Note: the PDK is modified. The flow below ran on IHP SG13G2 with a modified .lib file, in which the cells' delays, pin capacitances and power were randomly rescaled. The results are therefore not those of the original IHP SG13G2. The other PDK files (.lef, .gds, wire RC) are unchanged.

**src/rtl/ovl_win_change_mc_if.sv**
```systemverilog
// Bus-level interface for the multi-channel window-change checker.
// master: drives enable/start_event/end_event/test_expr and observes the status outputs.
// slave : the checker itself.
interface ovl_win_change_mc_if #(
    parameter int unsigned WIDTH    = 4,
    parameter int unsigned CHANNELS = 2,
    parameter int unsigned CNT_W    = 8
);
    logic                      enable;
    logic [CHANNELS-1:0]       start_event;
    logic [CHANNELS-1:0]       end_event;
    logic [WIDTH*CHANNELS-1:0] test_expr;
    logic [CHANNELS-1:0]       window_open;
    logic [CNT_W*CHANNELS-1:0] change_count;
    logic [CHANNELS-1:0]       fire_min;
    logic [CHANNELS-1:0]       fire_max;
    logic [CHANNELS-1:0]       fire_timeout;

    modport master (
        output enable, start_event, end_event, test_expr,
        input  window_open, change_count, fire_min, fire_max, fire_timeout
    );

    modport slave (
        input  enable, start_event, end_event, test_expr,
        output window_open, change_count, fire_min, fire_max, fire_timeout
    );
endinterface

```
**src/rtl/ovl_win_change_mc.sv**
```systemverilog
// Multi-channel window-change checker. Each channel opens a window on start_event,
// counts cycle-to-cycle changes of its test_expr slice, and on end_event checks the
// count against [MIN_CHANGES, MAX_CHANGES]. Optional window timeout.
// Ports:
//   clock        - sampling clock, posedge
//   reset        - synchronous, active-high
//   bus (slave)  - enable, start_event, end_event, test_expr in;
//                  window_open, change_count, fire_min, fire_max, fire_timeout out
module ovl_win_change_mc #(
    parameter int unsigned WIDTH       = 4,
    parameter int unsigned CHANNELS    = 2,
    parameter int unsigned MIN_CHANGES = 1,
    parameter int unsigned MAX_CHANGES = 0,
    parameter int unsigned MAX_WINDOW  = 0,
    parameter int unsigned CNT_W       = 8
) (
    input  logic                    clock,
    input  logic                    reset,
    ovl_win_change_mc_if.slave      bus
);

    typedef enum logic {IDLE = 1'b0, WINDOW = 1'b1} state_t;

    localparam logic [CNT_W-1:0] CNT_MAX  = {CNT_W{1'b1}};
    localparam logic [CNT_W-1:0] WIN_LAST = CNT_W'(MAX_WINDOW - 1);

    state_t             state_q  [CHANNELS];
    state_t             state_d  [CHANNELS];
    logic [WIDTH-1:0]   prev_q   [CHANNELS];
    logic [WIDTH-1:0]   prev_d   [CHANNELS];
    logic [CNT_W-1:0]   cnt_q    [CHANNELS];
    logic [CNT_W-1:0]   cnt_d    [CNT_W > 0 ? CHANNELS : 1];
    logic [CNT_W-1:0]   wcnt_q   [CHANNELS];
    logic [CNT_W-1:0]   wcnt_d   [CHANNELS];
    logic [CNT_W-1:0]   cnt_inc  [CHANNELS];
    logic [CNT_W-1:0]   wcnt_inc [CHANNELS];
    logic [CHANNELS-1:0] fmin_q, fmin_d;
    logic [CHANNELS-1:0] fmax_q, fmax_d;
    logic [CHANNELS-1:0] fto_q,  fto_d;

    // Saturating increments of the change and window counters.
    always_comb begin
        for (int c = 0; c < CHANNELS; c++) begin
            cnt_inc[c]  = cnt_q[c];
            wcnt_inc[c] = wcnt_q[c];
            if ((bus.test_expr[c*WIDTH +: WIDTH] != prev_q[c]) && (cnt_q[c] != CNT_MAX))
                cnt_inc[c] = cnt_q[c] + CNT_W'(1);
            if (wcnt_q[c] != CNT_MAX)
                wcnt_inc[c] = wcnt_q[c] + CNT_W'(1);
        end
    end

    // Next-state and fire logic; everything holds and fires drop while disabled.
    always_comb begin
        fmin_d = '0;
        fmax_d = '0;
        fto_d  = '0;
        for (int c = 0; c < CHANNELS; c++) begin
            state_d[c] = state_q[c];
            prev_d[c]  = prev_q[c];
            cnt_d[c]   = cnt_q[c];
            wcnt_d[c]  = wcnt_q[c];
            if (bus.enable) begin
                prev_d[c] = bus.test_expr[c*WIDTH +: WIDTH];
                case (state_q[c])
                    IDLE: begin
                        if (bus.start_event[c]) begin
                            state_d[c] = WINDOW;
                            cnt_d[c]   = '0;
                            wcnt_d[c]  = '0;
                        end
                    end
                    WINDOW: begin
                        cnt_d[c]  = cnt_inc[c];
                        wcnt_d[c] = wcnt_inc[c];
                        // end_event takes priority over a timeout on the same cycle
                        if (bus.end_event[c]) begin
                            state_d[c] = IDLE;
                            fmin_d[c]  = (MIN_CHANGES != 0) && (32'(cnt_inc[c]) < MIN_CHANGES);
                            fmax_d[c]  = (MAX_CHANGES != 0) && (32'(cnt_inc[c]) > MAX_CHANGES);
                        end else if ((MAX_WINDOW != 0) && (wcnt_q[c] == WIN_LAST)) begin
                            state_d[c] = IDLE;
                            fto_d[c]   = 1'b1;
                        end
                    end
                    default: state_d[c] = IDLE;
                endcase
            end
        end
    end

    // State and status registers; reset loads prev with the live sample.
    always_ff @(posedge clock) begin
        if (reset) begin
            for (int c = 0; c < CHANNELS; c++) begin
                state_q[c] <= IDLE;
                prev_q[c]  <= bus.test_expr[c*WIDTH +: WIDTH];
                cnt_q[c]   <= '0;
                wcnt_q[c]  <= '0;
            end
            fmin_q <= '0;
            fmax_q <= '0;
            fto_q  <= '0;
        end else begin
            for (int c = 0; c < CHANNELS; c++) begin
                state_q[c] <= state_d[c];
                prev_q[c]  <= prev_d[c];
                cnt_q[c]   <= cnt_d[c];
                wcnt_q[c]  <= wcnt_d[c];
            end
            fmin_q <= fmin_d;
            fmax_q <= fmax_d;
            fto_q  <= fto_d;
        end
    end

    for (genvar g = 0; g < CHANNELS; g++) begin : g_out
        assign bus.window_open[g]                  = (state_q[g] == WINDOW);
        assign bus.change_count[g*CNT_W +: CNT_W]  = cnt_q[g];
    end

    assign bus.fire_min     = fmin_q;
    assign bus.fire_max     = fmax_q;
    assign bus.fire_timeout = fto_q;

endmodule

```
**src/flat_wrapper.sv**
```systemverilog
// flat-port wrapper written by rule: the top's interface ports become plain ports
module ovl_win_change_mc_flat 
#(
    parameter int unsigned WIDTH       = 4,
    parameter int unsigned CHANNELS    = 2,
    parameter int unsigned MIN_CHANGES = 1,
    parameter int unsigned MAX_CHANGES = 0,
    parameter int unsigned MAX_WINDOW  = 0,
    parameter int unsigned CNT_W       = 8
)
  (clock, reset, bus_enable, bus_start_event, bus_end_event, bus_test_expr, bus_window_open, bus_change_count, bus_fire_min, bus_fire_max, bus_fire_timeout);
  ovl_win_change_mc_if #(.WIDTH(WIDTH), .CHANNELS(CHANNELS), .CNT_W(CNT_W)) bus_i ();
  input  logic clock;
  input  logic reset;
  input wire logic [$bits(bus_i.enable)-1:0] bus_enable;
  input wire logic [$bits(bus_i.start_event)-1:0] bus_start_event;
  input wire logic [$bits(bus_i.end_event)-1:0] bus_end_event;
  input wire logic [$bits(bus_i.test_expr)-1:0] bus_test_expr;
  output wire logic [$bits(bus_i.window_open)-1:0] bus_window_open;
  output wire logic [$bits(bus_i.change_count)-1:0] bus_change_count;
  output wire logic [$bits(bus_i.fire_min)-1:0] bus_fire_min;
  output wire logic [$bits(bus_i.fire_max)-1:0] bus_fire_max;
  output wire logic [$bits(bus_i.fire_timeout)-1:0] bus_fire_timeout;
  assign bus_i.enable = bus_enable;
  assign bus_i.start_event = bus_start_event;
  assign bus_i.end_event = bus_end_event;
  assign bus_i.test_expr = bus_test_expr;
  assign bus_window_open = bus_i.window_open;
  assign bus_change_count = bus_i.change_count;
  assign bus_fire_min = bus_i.fire_min;
  assign bus_fire_max = bus_i.fire_max;
  assign bus_fire_timeout = bus_i.fire_timeout;
  ovl_win_change_mc #(.WIDTH(WIDTH), .CHANNELS(CHANNELS), .MIN_CHANGES(MIN_CHANGES), .MAX_CHANGES(MAX_CHANGES), .MAX_WINDOW(MAX_WINDOW), .CNT_W(CNT_W)) u_core (.clock(clock), .reset(reset), .bus(bus_i));
endmodule
```
**config.mk**
```make
export PLATFORM = ihp-sg13g2
export DESIGN_NAME = ovl_win_change_mc_flat
export DESIGN_NICKNAME = d
export VERILOG_FILES = /design/src/rtl/ovl_win_change_mc_if.sv /design/src/rtl/ovl_win_change_mc.sv /design/src/flat_wrapper.sv
export SDC_FILE = /design/constraint.sdc
export NUM_CORES = 1
export LEC_CHECK = 0
export BUFFER_PORTS_ARGS = -buffer_cell sg13g2_buf_1
export CAP_MARGIN = 25
export CORE_MARGIN = 22
export CORE_UTILIZATION = 55
export DETAILED_ROUTE_END_ITERATION = 6
export LIB_FILES = /design/modified/sg13g2_stdcell_typ_1p20V_25C.lib
export PLACE_DENSITY = 0.81
export SLEW_MARGIN = 10
export SYNTH_ARGS = -nofsm -noshare
export SYNTH_HDL_FRONTEND = slang
export SYNTH_SLANG_ARGS = --single-unit
export TNS_END_PERCENT = 30
```
**constraint.sdc**
```tcl
create_clock -name clock -period 1.9 [get_ports clock]
set_input_delay 0.38 -clock clock [delete_from_list [all_inputs] [get_ports clock]]
set_output_delay 0.38 -clock clock [all_outputs]
set_load 0.02 [all_outputs]
```
**ihp-sg13g2_excerpts/config.mk**
```make
# From ihp-sg13g2/config.mk (excerpt)
# The design's config.mk overrides what is set with ?=.
export DONT_USE_CELLS += \
sg13g2_lgcp_1 \
sg13g2_sighold \
sg13g2_slgcp_1 \
sg13g2_dfrbp_2
export MIN_ROUTING_LAYER    ?= Metal2
export MAX_ROUTING_LAYER    ?= Metal5
```
**ihp-sg13g2_excerpts/tech.lef**
```lef
# From ihp-sg13g2/lef/sg13g2_tech.lef (excerpt)
LAYER Metal1
  TYPE ROUTING ;
  DIRECTION HORIZONTAL ;
  PITCH 0.42 ;
  WIDTH 0.16 ;
END Metal1
LAYER Metal2
  TYPE ROUTING ;
  DIRECTION VERTICAL ;
  PITCH 0.48 ;
  WIDTH 0.20 ;
END Metal2
LAYER Metal3
  TYPE ROUTING ;
  DIRECTION HORIZONTAL ;
  PITCH 0.42 ;
  WIDTH 0.20 ;
END Metal3
LAYER Metal4
  TYPE ROUTING ;
  DIRECTION VERTICAL ;
  PITCH 0.48 ;
  WIDTH 0.20 ;
END Metal4
LAYER Metal5
  TYPE ROUTING ;
  DIRECTION HORIZONTAL ;
  PITCH 0.42 ;
  WIDTH 0.20 ;
END Metal5
# From ihp-sg13g2/lef/sg13g2_stdcell.lef (excerpt)
SITE CoreSite
  CLASS CORE ;
  SIZE 0.48 BY 3.78 ;
END CoreSite
```
**ihp-sg13g2_excerpts/setRC.tcl**
```tcl
# From ihp-sg13g2/setRC.tcl (excerpt)
# Resistance in kohm and capacitance in pF, per um of wire. Final timing uses extracted values instead.
set_layer_rc -layer Metal2 -resistance 2.53519E-03 -capacitance 1.69121E-04
set_layer_rc -layer Metal3 -resistance 1.54329E-03 -capacitance 1.82832E-04
set_layer_rc -layer Metal4 -resistance 6.31424E-04 -capacitance 1.66454E-04
set_layer_rc -layer Metal5 -resistance 6.84051E-04 -capacitance 8.57431E-05
set_wire_rc -signal -resistance 2.07259E-03 -capacitance 1.73072E-04
set_wire_rc -clock -resistance 2.48603E-03 -capacitance 1.44812E-04
```
**ihp-sg13g2_excerpts/modified/cells.lib**
```liberty
/* modified .lib: these are not the original PDK's values */
/* Excerpt of the modified library that the flow read. It holds, for a selection of cell families,
   the type with the most total area after synthesis (run 1). Some cells of the worst setup path
   after synthesis (run 1) are included. Some of that path's arcs have their delay table, with only
   the index points near the path's slews and loads. Of an arc's conditions, only those that set its
   delay on the path are kept. The other tables are samples, cut to their first index points. Other
   cells, attributes and tables are omitted. */
/* /design/modified/sg13g2_stdcell_typ_1p20V_25C.lib (modified) */
library (sg13g2_stdcell_typ_1p20V_25C) {
  delay_model : table_lookup;
  capacitive_load_unit (1,pf);
  leakage_power_unit : "1pW";
  time_unit : "1ns";
  voltage_unit : "1V";
  nom_voltage : 1.2;
  power_lut_template (POWER_7x7ds1) {
    variable_1 : input_transition_time;
    variable_2 : total_output_net_capacitance;
  }
  lu_table_template (TIMING_DELAY_7x7ds1) {
    variable_1 : input_net_transition;
    variable_2 : total_output_net_capacitance;
  }
  power_lut_template (passive_POWER_7x1ds1) {
    variable_1 : input_transition_time;
  }
  cell (sg13g2_a21oi_1) {
    area : 9.072;
    cell_leakage_power : 61.8176;
    pin (Y) {
      direction : "output";
      function : "!((A1*A2)+B1)";
      timing () {
        related_pin : "A1";
        timing_sense : negative_unate;
        timing_type : combinational;
        cell_rise (TIMING_DELAY_7x7ds1) {
          index_1 ("0.0186, 0.0966, 0.174");
          index_2 ("0.001, 0.0234, 0.039");
          values ( \
            "0.0680198, 0.259119, 0.389667", \
            "0.105339, 0.306185, 0.437348", \
            "0.125768, 0.345755, 0.478587" \
          );
        }
      }
    }
    pin (A1) {
      direction : "input";
      capacitance : 0.00280295;
      rise_capacitance : 0.00277691;
      fall_capacitance : 0.00282899;
    }
    pin (A2) {
      direction : "input";
      capacitance : 0.00283603;
      rise_capacitance : 0.00287911;
      fall_capacitance : 0.00279294;
    }
    pin (B1) {
      direction : "input";
      capacitance : 0.00267681;
      rise_capacitance : 0.00274238;
      fall_capacitance : 0.00261124;
    }
  }
  cell (sg13g2_and3_1) {
    area : 12.7008;
    cell_leakage_power : 137.862;
    pin (X) {
      direction : "output";
      function : "(A*B*C)";
    }
    pin (A) {
      direction : "input";
      capacitance : 0.00291608;
      rise_capacitance : 0.00290789;
      fall_capacitance : 0.00292425;
    }
    pin (B) {
      direction : "input";
      capacitance : 0.00289157;
      rise_capacitance : 0.00294001;
      fall_capacitance : 0.00284313;
    }
    pin (C) {
      direction : "input";
      capacitance : 0.00290085;
      rise_capacitance : 0.0029631;
      fall_capacitance : 0.0028386;
    }
  }
  cell (sg13g2_and4_1) {
    area : 14.5152;
    pin (X) {
      direction : "output";
      function : "(A*B*C*D)";
      timing () {
        related_pin : "D";
        timing_sense : positive_unate;
        timing_type : combinational;
        cell_fall (TIMING_DELAY_7x7ds1) {
          index_1 ("0.0966, 0.174");
          index_2 ("0.001, 0.0234, 0.039");
          values ( \
            "0.221622, 0.3373, 0.40574", \
            "0.275748, 0.394212, 0.46257" \
          );
        }
      }
    }
    pin (A) {
      direction : "input";
      capacitance : 0.00272524;
      rise_capacitance : 0.00270986;
      fall_capacitance : 0.00274061;
    }
    pin (B) {
      direction : "input";
      capacitance : 0.00287016;
      rise_capacitance : 0.0029098;
      fall_capacitance : 0.00283051;
    }
    pin (C) {
      direction : "input";
      capacitance : 0.00286487;
      rise_capacitance : 0.00291522;
      fall_capacitance : 0.00281452;
    }
    pin (D) {
      direction : "input";
      capacitance : 0.00287402;
      rise_capacitance : 0.00293523;
      fall_capacitance : 0.00281281;
    }
  }
  cell (sg13g2_buf_8) {
    area : 23.5872;
    cell_leakage_power : 415.614;
    pin (X) {
      direction : "output";
      function : "A";
      timing () {
        related_pin : "A";
        timing_sense : positive_unate;
        timing_type : combinational;
        cell_fall (TIMING_DELAY_7x7ds1) {
          index_1 ("0.0186, 0.0966");
          index_2 ("0.001, 0.1872");
          values ( \
            "0.0951916, 0.194162", \
            "0.151299, 0.252096" \
          );
        }
      }
    }
    pin (A) {
      direction : "input";
      capacitance : 0.00899407;
      rise_capacitance : 0.00914429;
      fall_capacitance : 0.00884386;
    }
  }
  cell (sg13g2_dfrbpq_1) {
    area : 48.9888;
    cell_leakage_power : 444.149;
    pin (Q) {
      direction : "output";
      function : "IQ";
      timing () {
        related_pin : "CLK";
        timing_sense : non_unate;
        timing_type : rising_edge;
        cell_rise (TIMING_DELAY_7x7ds1) {
          index_1 ("0.0186, 0.0966, 0.174");
          index_2 ("0.001, 0.0234");
          values ( \
            "0.226652, 0.321256", \
            "0.28113, 0.376568", \
            "0.31835, 0.413612" \
          );
        }
      }
    }
    pin (CLK) {
      direction : "input";
      capacitance : 0.00235423;
      rise_capacitance : 0.00252395;
      fall_capacitance : 0.00215622;
      internal_power () {
        rise_power (passive_POWER_7x1ds1) {
          index_1 ("0.0186, 0.0966");
          values ( \
            "0.0124829, 0.0120464" \
          );
        }
      }
    }
    pin (D) {
      direction : "input";
      capacitance : 0.00120668;
      rise_capacitance : 0.0011981;
      fall_capacitance : 0.00121526;
    }
    pin (RESET_B) {
      direction : "input";
      capacitance : 0.00432366;
      rise_capacitance : 0.0043321;
      fall_capacitance : 0.00431662;
    }
    ff (IQ,IQN) {
      clear : "RESET_B'";
      clocked_on : "CLK";
      next_state : "D";
    }
  }
  cell (sg13g2_inv_1) {
    area : 5.4432;
    cell_leakage_power : 67.4134;
    pin (Y) {
      direction : "output";
      function : "!(A)";
      timing () {
        related_pin : "A";
        timing_sense : negative_unate;
        timing_type : combinational;
        cell_rise (TIMING_DELAY_7x7ds1) {
          index_1 ("0.0186, 0.0966, 0.174");
          index_2 ("0.001, 0.0234, 0.039");
          values ( \
            "0.0277623, 0.114611, 0.172985", \
            "0.0537751, 0.171962, 0.232662", \
            "0.0667701, 0.217391, 0.28517" \
          );
        }
      }
    }
    pin (A) {
      direction : "input";
      capacitance : 0.00369901;
      rise_capacitance : 0.00376577;
      fall_capacitance : 0.00363227;
    }
  }
  cell (sg13g2_mux2_1) {
    area : 18.144;
    cell_leakage_power : 165.047;
    pin (X) {
      direction : "output";
      function : "(!S*A0)+(S*A1)";
      timing () {
        related_pin : "S";
        timing_sense : negative_unate;
        timing_type : combinational;
        when : "(A0 * !A1)";
        cell_fall (TIMING_DELAY_7x7ds1) {
          index_1 ("0.174, 0.3294, 0.6408");
          index_2 ("0.001, 0.0234, 0.039");
          values ( \
            "0.270572, 0.362814, 0.413771", \
            "0.313295, 0.405668, 0.456485", \
            "0.375784, 0.468191, 0.519141" \
          );
        }
      }
      internal_power () {
        related_pin : "S";
        rise_power (POWER_7x7ds1) {
          index_1 ("0.0186, 0.0966, 0.174");
          index_2 ("0.001, 0.0234");
          values ( \
            "0.0127075, 0.0132403", \
            "0.0125796, 0.0130854", \
            "0.0125359, 0.0129426" \
          );
        }
      }
    }
    pin (A0) {
      direction : "input";
      capacitance : 0.00269713;
      rise_capacitance : 0.00273832;
      fall_capacitance : 0.00265594;
    }
    pin (A1) {
      direction : "input";
      capacitance : 0.00279807;
      rise_capacitance : 0.00283909;
      fall_capacitance : 0.00275705;
    }
    pin (S) {
      direction : "input";
      capacitance : 0.0048988;
      rise_capacitance : 0.00494369;
      fall_capacitance : 0.00485391;
    }
  }
  cell (sg13g2_nand3_1) {
    area : 9.072;
    cell_leakage_power : 77.5945;
    pin (Y) {
      direction : "output";
      function : "!(A*B*C)";
      timing () {
        related_pin : "A";
        timing_sense : negative_unate;
        timing_type : combinational;
        cell_rise (TIMING_DELAY_7x7ds1) {
          index_1 ("0.0186, 0.0966, 0.174");
          index_2 ("0.001, 0.0234, 0.039");
          values ( \
            "0.0384279, 0.134081, 0.198939", \
            "0.0739413, 0.198552, 0.265495", \
            "0.0915637, 0.249785, 0.324442" \
          );
        }
      }
    }
    pin (A) {
      direction : "input";
      capacitance : 0.00308135;
      rise_capacitance : 0.00311984;
      fall_capacitance : 0.00304287;
    }
    pin (B) {
      direction : "input";
      capacitance : 0.00322015;
      rise_capacitance : 0.00333295;
      fall_capacitance : 0.00310735;
    }
    pin (C) {
      direction : "input";
      capacitance : 0.00318771;
      rise_capacitance : 0.00331727;
      fall_capacitance : 0.00305816;
    }
  }
  cell (sg13g2_nor4_1) {
    area : 10.8864;
    cell_leakage_power : 91.7809;
    pin (Y) {
      direction : "output";
      function : "!(A+B+C+D)";
      timing () {
        related_pin : "C";
        timing_sense : negative_unate;
        timing_type : combinational;
        cell_rise (TIMING_DELAY_7x7ds1) {
          index_1 ("0.0186, 0.0966");
          index_2 ("0.001, 0.0234");
          values ( \
            "0.143518, 0.535886", \
            "0.178702, 0.573869" \
          );
        }
      }
      internal_power () {
        related_pin : "D";
        rise_power (POWER_7x7ds1) {
          index_1 ("0.0186, 0.0966");
          index_2 ("0.001, 0.0234, 0.039");
          values ( \
            "0.00468422, 0.00508314, 0.00506792", \
            "0.00446455, 0.00478256, 0.00482242" \
          );
        }
      }
    }
    pin (A) {
      direction : "input";
      capacitance : 0.00262834;
      rise_capacitance : 0.00259811;
      fall_capacitance : 0.00265856;
    }
    pin (B) {
      direction : "input";
      capacitance : 0.00264264;
      rise_capacitance : 0.00263461;
      fall_capacitance : 0.00265067;
    }
    pin (C) {
      direction : "input";
      capacitance : 0.00261565;
      rise_capacitance : 0.00262783;
      fall_capacitance : 0.00260346;
    }
    pin (D) {
      direction : "input";
      capacitance : 0.00249268;
      rise_capacitance : 0.00257352;
      fall_capacitance : 0.00241184;
    }
  }
  cell (sg13g2_o21ai_1) {
    area : 9.072;
    cell_leakage_power : 88.648;
    pin (Y) {
      direction : "output";
      function : "!((A1+A2)*B1)";
      timing () {
        related_pin : "A1";
        timing_sense : negative_unate;
        timing_type : combinational;
        cell_rise (TIMING_DELAY_7x7ds1) {
          index_1 ("0.0186, 0.0966, 0.174");
          index_2 ("0.001, 0.0234, 0.039");
          values ( \
            "0.130341, 0.436073, 0.645419", \
            "0.185929, 0.499262, 0.70916", \
            "0.222074, 0.553342, 0.764008" \
          );
        }
      }
    }
    pin (A1) {
      direction : "input";
      capacitance : 0.0034727;
      rise_capacitance : 0.00356811;
      fall_capacitance : 0.00337729;
    }
    pin (A2) {
      direction : "input";
      capacitance : 0.00344082;
      rise_capacitance : 0.00363337;
      fall_capacitance : 0.00324827;
    }
    pin (B1) {
      direction : "input";
      capacitance : 0.00330592;
      rise_capacitance : 0.00339861;
      fall_capacitance : 0.00321323;
    }
  }
  cell (sg13g2_or4_1) {
    area : 14.5152;
    cell_leakage_power : 65.7778;
    pin (X) {
      direction : "output";
      function : "(A+B+C+D)";
      timing () {
        related_pin : "A";
        timing_sense : positive_unate;
        timing_type : combinational;
        cell_rise (TIMING_DELAY_7x7ds1) {
          index_1 ("0.0186, 0.0966");
          index_2 ("0.001, 0.0234");
          values ( \
            "0.120914, 0.245572", \
            "0.198028, 0.322411" \
          );
        }
      }
    }
    pin (A) {
      direction : "input";
      capacitance : 0.00222555;
      rise_capacitance : 0.00223688;
      fall_capacitance : 0.00221422;
    }
    pin (B) {
      direction : "input";
      capacitance : 0.00214755;
      rise_capacitance : 0.00217774;
      fall_capacitance : 0.00211737;
    }
    pin (C) {
      direction : "input";
      capacitance : 0.00211938;
      rise_capacitance : 0.00216322;
      fall_capacitance : 0.00207554;
    }
    pin (D) {
      direction : "input";
      capacitance : 0.00204877;
      rise_capacitance : 0.00213845;
      fall_capacitance : 0.00195909;
    }
  }
  cell (sg13g2_tiehi) {
    area : 7.2576;
    cell_leakage_power : 51.0982;
    pin (L_HI) {
      direction : "output";
      function : "1";
    }
  }
  cell (sg13g2_xnor2_1) {
    area : 14.5152;
    cell_leakage_power : 169.447;
    pin (Y) {
      direction : "output";
      function : "!(A^B)";
      timing () {
        related_pin : "A";
        timing_sense : positive_unate;
        timing_type : combinational;
        when : "B";
        cell_fall (TIMING_DELAY_7x7ds1) {
          index_1 ("0.0186, 0.0966, 0.174");
          index_2 ("0.001, 0.0234");
          values ( \
            "0.131707, 0.310707", \
            "0.197458, 0.376834", \
            "0.240822, 0.421082" \
          );
        }
      }
    }
    pin (A) {
      direction : "input";
      capacitance : 0.00500339;
      rise_capacitance : 0.00503293;
      fall_capacitance : 0.00497385;
    }
    pin (B) {
      direction : "input";
      capacitance : 0.0045286;
      rise_capacitance : 0.00454755;
      fall_capacitance : 0.00450964;
    }
  }
}
```
(results with the modified .lib)
**Use of the excerpt's cells after synthesis (run 1)**

Cells by type:

| cell type | number | area (sq um) |
|---|---|---|
| dfrbpq_1 | 28 | 1371.7 |
| mux2_1 | 13 | 235.9 |
| nor4_1 | 12 | 130.6 |
| nand3_1 | 13 | 117.9 |
| xnor2_1 | 8 | 116.1 |
| inv_1 | 18 | 98.0 |
| a21oi_1 | 9 | 81.6 |
| o21ai_1 | 9 | 81.6 |
| and3_1 | 6 | 76.2 |
| buf_8 | 3 | 70.8 |
| and4_1 | 4 | 58.1 |
| or4_1 | 1 | 14.5 |
| tiehi | 1 | 7.3 |
| types not in the excerpt (16) | 61 | 582.3 |
| total | 186 | 3042.6 |

**Cell delays on the worst setup path before layout (run 1)**

Ideal clock, no wire load.

- Kind: in2reg
- Arrival at the input port: 0.3800 ns

Arcs:

| cell type | timing arc | edge in and out | input slew (ns) | load capacitance (pF) | arc delay (ns) | arrival at the output (ns) |
|---|---|---|---|---|---|---|
| xnor2_1 | A->Y | fall->fall | 0.0000 | 0.0059 | 0.1551 | 0.5351 |
| and4_1 | D->X | fall->fall | 0.1036 | 0.0088 | 0.2672 | 0.8022 |
| buf_8 | A->X | fall->fall | 0.0810 | 0.0271 | 0.1541 | 0.9564 |
| nor4_1 | C->Y | fall->rise | 0.0419 | 0.0049 | 0.2232 | 1.1796 |
| mux2_1 | S->X | rise->fall | 0.2522 | 0.0012 | 0.2930 | 1.4726 |

- Arrival time: 1.4726 ns
- Data required time: 1.7160 ns
- Path slack: 0.2434 ns

(results with the modified .lib)
==> results.json, run 1 <==
{
  "cts_made_buffers": 5,
  "layout_commonest_cell": "buf_1",
  "port_buffers": 34,
  "cts_buffer_depth": 2,
  "initial_core_util": 0.573,
  "grt_pass1_vias": 1573,
  "antenna_found_initial": 0,
  "rsz0062_at_grt": "no",
  "clk_latency_ps": 310,
  "cp.arrival_ps": 1850,
  "postSynthCellCount": 186,
  "nets": 288,
  "nWellTaps": 0,
  "syn-cell-area_mm2": 0.00304,
  "power.clock.fraction": 0.179,
  "rows": 19,
  "muxShareOfSynthArea": 0.0841,
  "cts_tree": "built",
  "cpLargestDelayFamily": "simple AND/OR/NAND/NOR gates",
  "status": "finished, final reports clean",
  "avgViaCountPerCell": 5.62,
  "grt_overflow": 0,
  "setup_viol": 0,
  "tightestPinTransition_ps": 539,
  "grt_start_max_net_pins": 9,
  "clock_skew_ps": 6.97,
  "crit_chain": "xnor2_1, and4_1, buf_1, or3_1, nand3_1",
  "yosysSeqAreaShare": 0.451,
  "cp-start-kind": "register",
  "cts.htree.levels": 2,
  "switching_share": 0.150,
  "grtUsageTotal": 0.0609,
  "synth_comb_area_leader": "simple AND/OR/NAND/NOR gates",
  "synth_compound_area_frac": 0.0864,
  "wl_per_cell_um": 21.9,
  "dp_cells": 265,
  "max_freq_mhz": 573,
  "cp_slowest_stage_delay_ps": 490,
  "ys_ff_latch": 28,
  "max_slew_margin": 0.785,
  "p_leak_nw": 101,
  "powerDensity_mw_per_mm2": 347,
  "finalCritPeriodShare": 0.918,
  "dieArea_mm2": 0.0140,
  "final_antenna_net_count": 0,
  "critPathMaxFanout": 4,
  "p_total_mw": 1.27,
  "peakVddDrop_mv": 2.55,
  "drv_fanout": 0,
  "final_cell_mix": "buf_1, dfrbpq_1, tiehi, inv_1",
  "finalMaxSlewViolations": 0,
  "vias": 1524,
  "area_delta_synth_final_pct": 20.6,
  "hold_violations": 0,
  "required_ps": 2010,
  "power_frac_comb": 0.093,
  "routed_wirelength_um": 5930,
  "grt_pass1_wl_um": 9530,
  "layout-drive-gt1-share": 0.0480,
  "intPower_mw": 1.08,
  "core_mm2": 0.00531,
  "fin_setup_tns_ps": 0,
  "yosys.cell_types.count": 29,
  "pwr-share-seq": 0.727,
  "fillerInstances": 263,
  "diodes": 0,
  "drt-initial-drc-count": 106,
  "path_clk_slew_ps": 70,
  "net-switching-power_mw": 0.191,
  "drt-pass1-iter-count": 4,
  "die_w_um": 118,
  "fp.dieH_um": 118,
  "worst-path-buf-inv": 1,
  "path_class": "reg -> reg",
  "numClockSinks": 28,
  "finalWeightedCongestion": 0.536,
  "slowest_stage": "and4_1",
  "post-route-min-period_ps": 1740,
  "io_pins": 39,
  "yosysWarnings": 1,
  "synth-simple-area-share": 0.264,
  "endpoint_kind": "register",
  "synth_ff_type": "dfrbpq_1",
  "drc": 0,
  "hp-class": "in -> reg",
  "syn_area_per_cell_um2": 16.4,
  "synth-xor-area-share": 0.0382,
  "cts_root_buffer": "buf_4",
  "final-instance-count-excl-fill": 271,
  "place.detailed.hpwl_um": 4810,
  "cap_violations": 0
}
-- area by class of cell --
type	instances	area (um^2)	share of cell area
Clock buffer	5	72.6	0.0198
Inverter	18	98.0	0.0267
Multi-Input combinational cell	128	1450	0.394
Sequential cell	28	1370	0.374
Tie cell	32	232	0.0633
Timing Repair Buffer	60	448	0.122
-- path summary, 6_finish.rpt --
kind                            cells after the start  slack, ps                  end           startpoint
worst min register to register                      1        500  u_core.prev_q[0][3]  u_core.prev_q[0][3]
worst min-delay path                                2        370  u_core.prev_q[0][0]     bus_test_expr[0]
worst max register to register                      5        160   u_core.cnt_q[0][4]  u_core.prev_q[0][0]
worst max-delay path                                5        160   u_core.cnt_q[0][4]  u_core.prev_q[0][0]
-- registers in the layout, indices dropped and copies added, names as in the netlist --
signal,count
u_core.bus.fire_min,2
u_core.prev_q,8
u_core.state_q,2
u_core.cnt_q,16
-- power groups by stage --
stage	combinational [mW]	clock (mW)	sequential [mW]
6_report	0.119	0.228	0.926
5_1_grt	0.131	0.255	0.925
4_1_cts	0.117	0.235	0.925
3_5_place_dp	0.116	0	0.944
3_3_place_gp	0.114	0	0.943
2_1_floorplan	0.0857	0	0.944
-- cells by family after synthesis --
family,count (synthesis)
compound gates,26
xor+xnor,8
buf+inv,28
flops,28
mux,14
other cells,2
simple gates,80
-- metrics by stage --
| stage | area, um^2 | setup WS [ps] | hold WS (ps) | util |
|---|---|---|---|---|
| global route | 3670 | 8.65 | 348 | 0.691 |
| floorplan | 3260 | 243 | 449 | - |
| global placement | 3570 | -7.40 | 464 | 0.673 |
| CTS | 3650 | 127 | 364 | 0.687 |
| finish | 3670 | 156 | 373 | 0.691 |
| detailed placement | 3570 | -28.4 | 471 | 0.673 |
-- layer usage --
| layer | wire, um | part of all wire | up-vias | GRT usage |
|---|---|---|---|---|
| Metal1 | - | - | 829 | - |
| Metal2 | 3110 | 0.52 | 659 | 0.156 |
| Metal3 | 2640 | 0.44 | 36 | 0.0938 |
| Metal4 | 190 | 0.032 | 0 | 0.00137 |
| Metal5 | 0 | 0 | - | 0 |
-- cell usage after synthesis, types with 2 or more instances --
cell type,number,area share
a21o_1,3,0.013
a21oi_1,9,0.027
a221oi_1,2,0.0095
a22oi_1,3,0.011
and2_1,4,0.012
and3_1,6,0.025
and4_1,4,0.019
buf_1,7,0.017
buf_8,3,0.023
dfrbpq_1,28,0.45
inv_1,18,0.032
mux2_1,13,0.078
nand2_1,8,0.019
nand3_1,13,0.039
nand3b_1,2,0.0083
nand4_1,9,0.032
nor2_1,12,0.029
nor3_1,5,0.015
nor4_1,12,0.043
o21ai_1,9,0.027
xnor2_1,8,0.038
-- timing repair --
item	in CTS	in global routing
setup endpoints to repair	0	4
setup buffers	0	1
resized for setup	0	1
hold buffers	0	0
(Power assumes the default switching activity.)
==> run 2: changes to the inputs <==
==> constraint.sdc (replaced) <==
create_clock -name clock -period 1.9 [get_ports clock]
set_input_delay 0.285 -clock clock [delete_from_list [all_inputs] [get_ports clock]]
set_output_delay 0.285 -clock clock [all_outputs]
set_load 0.02 [all_outputs]
(results with the modified .lib)
==> run 2 against run 1 <==
  * Combinational power hardly changed
  * Register-to-register slack worse by 30 ps
  * Die area stayed put
  * Core utilization is 0.48 points lower
  * Largest power group unchanged
==> results.json, run 2 (synthesis gave the netlist of run 1 again) <==
{
  "cts.htree.levels": 2,
  "reg2reg_to": "u_core.cnt_q[0][8]",
  "largest_register": "u_core.cnt_q",
  "port_buffers": 34,
  "wl_per_cell_um": 22.1,
  "clk_latency_ps": 320,
  "drv_fanout": 0,
  "place.detailed.hpwl_um": 4830,
  "placed_area_mm2": 0.00356,
  "p_leak_nw": 98.5,
  "diodes": 0,
  "final_cell_mix": "buf_1, dfrbpq_1, tiehi, inv_1",
  "grtUsageTotal": 0.0592,
  "r2r_start": "u_core.cnt_q[0][12]",
  "peakVddDrop_mv": 2.81,
  "numClockSinks": 28,
  "routed_wirelength_um": 5950,
  "vias": 1538,
  "slowest_stage": "and4_1",
  "max_freq_mhz": 565,
  "cp.depth": 4,
  "r2r_setup_slack_ps": 130,
  "final_antenna_net_count": 0,
  "endpoint_kind": "register",
  "antenna_found_initial": 0,
  "path_class": "reg -> reg",
  "drc": 0,
  "layout_commonest_cell": "buf_1",
  "rows": 19,
  "layout-drive-gt1-share": 0.0372,
  "grt_overflow": 0,
  "cp-start-kind": "register",
  "nets": 286,
  "nWellTaps": 0,
  "path_clk_slew_ps": 70,
  "io_pins": 39,
  "tightestPinTransition_ps": 543,
  "cpLargestDelayFamily": "compound AO/OA/AOI/OAI gates",
  "largest_register_ffs": 16,
  "worst-path-buf-inv": 0,
  "endpoint": "u_core.cnt_q[0][8]",
  "cp-startpoint": "u_core.cnt_q[0][12]",
  "grt_start_max_net_pins": 9,
  "initial_core_util": 0.573,
  "setup_viol": 0,
  "finalMaxSlewViolations": 0,
  "fillerInstances": 274,
  "area_delta_synth_final_pct": 19.8,
  "fp.dieH_um": 118,
  "finalCritPeriodShare": 0.932,
  "dieArea_mm2": 0.0140,
  "p_total_mw": 1.27,
  "grt_pass1_wl_um": 9120,
  "cts_root_buffer": "buf_4",
  "max_slew_margin": 0.784,
  "required_ps": 1980,
  "cts_buffer_depth": 2,
  "hold_violations": 0,
  "drt-pass1-iter-count": 4,
  "drt-initial-drc-count": 86,
  "cts_tree": "built",
  "critPathMaxFanout": 6,
  "cap_violations": 0,
  "rr_worst_depth": 4,
  "avgViaCountPerCell": 5.72,
  "fin_area_mm2": 0.00365,
  "status": "finished, final reports clean",
  "cp.arrival_ps": 1850,
  "cts_made_buffers": 5,
  "clock_skew_ps": 2.29,
  "hp-class": "in -> reg",
  "post-route-min-period_ps": 1770,
  "grt_pass1_vias": 1506,
  "reg.largest.list": "u_core.cnt_q: 16 flops, u_core.prev_q: 8 flops",
  "crit_chain": "and4_1, a21o_1, o21ai_1, a221oi_1",
  "cp_slowest_stage_delay_ps": 480,
  "core_mm2": 0.00531,
  "finalWeightedCongestion": 0.535,
  "rsz0062_at_grt": "yes",
  "die_w_um": 118,
  "powerDensity_mw_per_mm2": 348
}
-- run 2: changes by cell type in the layout (fill, tap and decap cells not counted), sizes merged --
cell	change
buf	-2
-- run 2: power breakdown --
part	internal, mW	total (mW)	switching [mW]
combinational	0.0515	0.117	0.0654
clock	0.115	0.226	0.111
sequential	0.914	0.926	0.0117
-- run 2: metrics by stage --
stage          hold WS [ps]  setup TNS [ps]  utilization  setup WS, ps  std cells
5_1_grt                 246           -20.3        0.687         -20.3        269
2_1_floorplan           449               0            -           278        216
3_5_place_dp            466               0        0.671          6.83        264
3_3_place_gp            465               0        0.671          73.7        264
4_1_cts                 257               0        0.685          88.3        269
6_report                264               0        0.687           129        269
-- run 2: layer usage --
layer / up-vias / wire length (um) / GRT usage / part of all wire
Metal1: 829 / - / - / -
Metal2: 661 / 3040 / 0.152 / 0.51
Metal4: 0 / 202 / 0 / 0.034
Metal5: - / 0 / 0 / 0
Metal3: 48 / 2700 / 0.0918 / 0.45
-- run 2: worst min path at each step --
stage / startpoint / endpoint / slack [ps] / depth (start not counted)
5_1_grt: bus_test_expr[5] / u_core.prev_q[0][5] / 250 / 2
3_5_place_dp: u_core.prev_q[0][0] / u_core.prev_q[0][0] / 470 / 1
3_3_place_gp: u_core.prev_q[0][2] / u_core.prev_q[0][2] / 460 / 1
2_1_floorplan: u_core.prev_q[0][0] / u_core.prev_q[0][0] / 450 / 1
4_1_cts: bus_test_expr[5] / u_core.prev_q[0][5] / 260 / 2
6_report: bus_test_expr[5] / u_core.prev_q[0][5] / 260 / 2
-- run 2: area by class of cell --
class | count | area (um^2) | share of cell area
Clock buffer | 5 | 72.6 | 0.0199
Tie cell | 32 | 232 | 0.0637
Multi-Input combinational cell | 128 | 1450 | 0.397
Sequential cell | 28 | 1370 | 0.376
Timing Repair Buffer | 58 | 423 | 0.116
Inverter | 18 | 98.0 | 0.0269
-- run 2: timing repair --
action,4_1_cts,5_1_grt
endpoints found under the setup margin,0,4
hold buffers,0,0
setup buffers,0,0
gates resized for setup,0,1
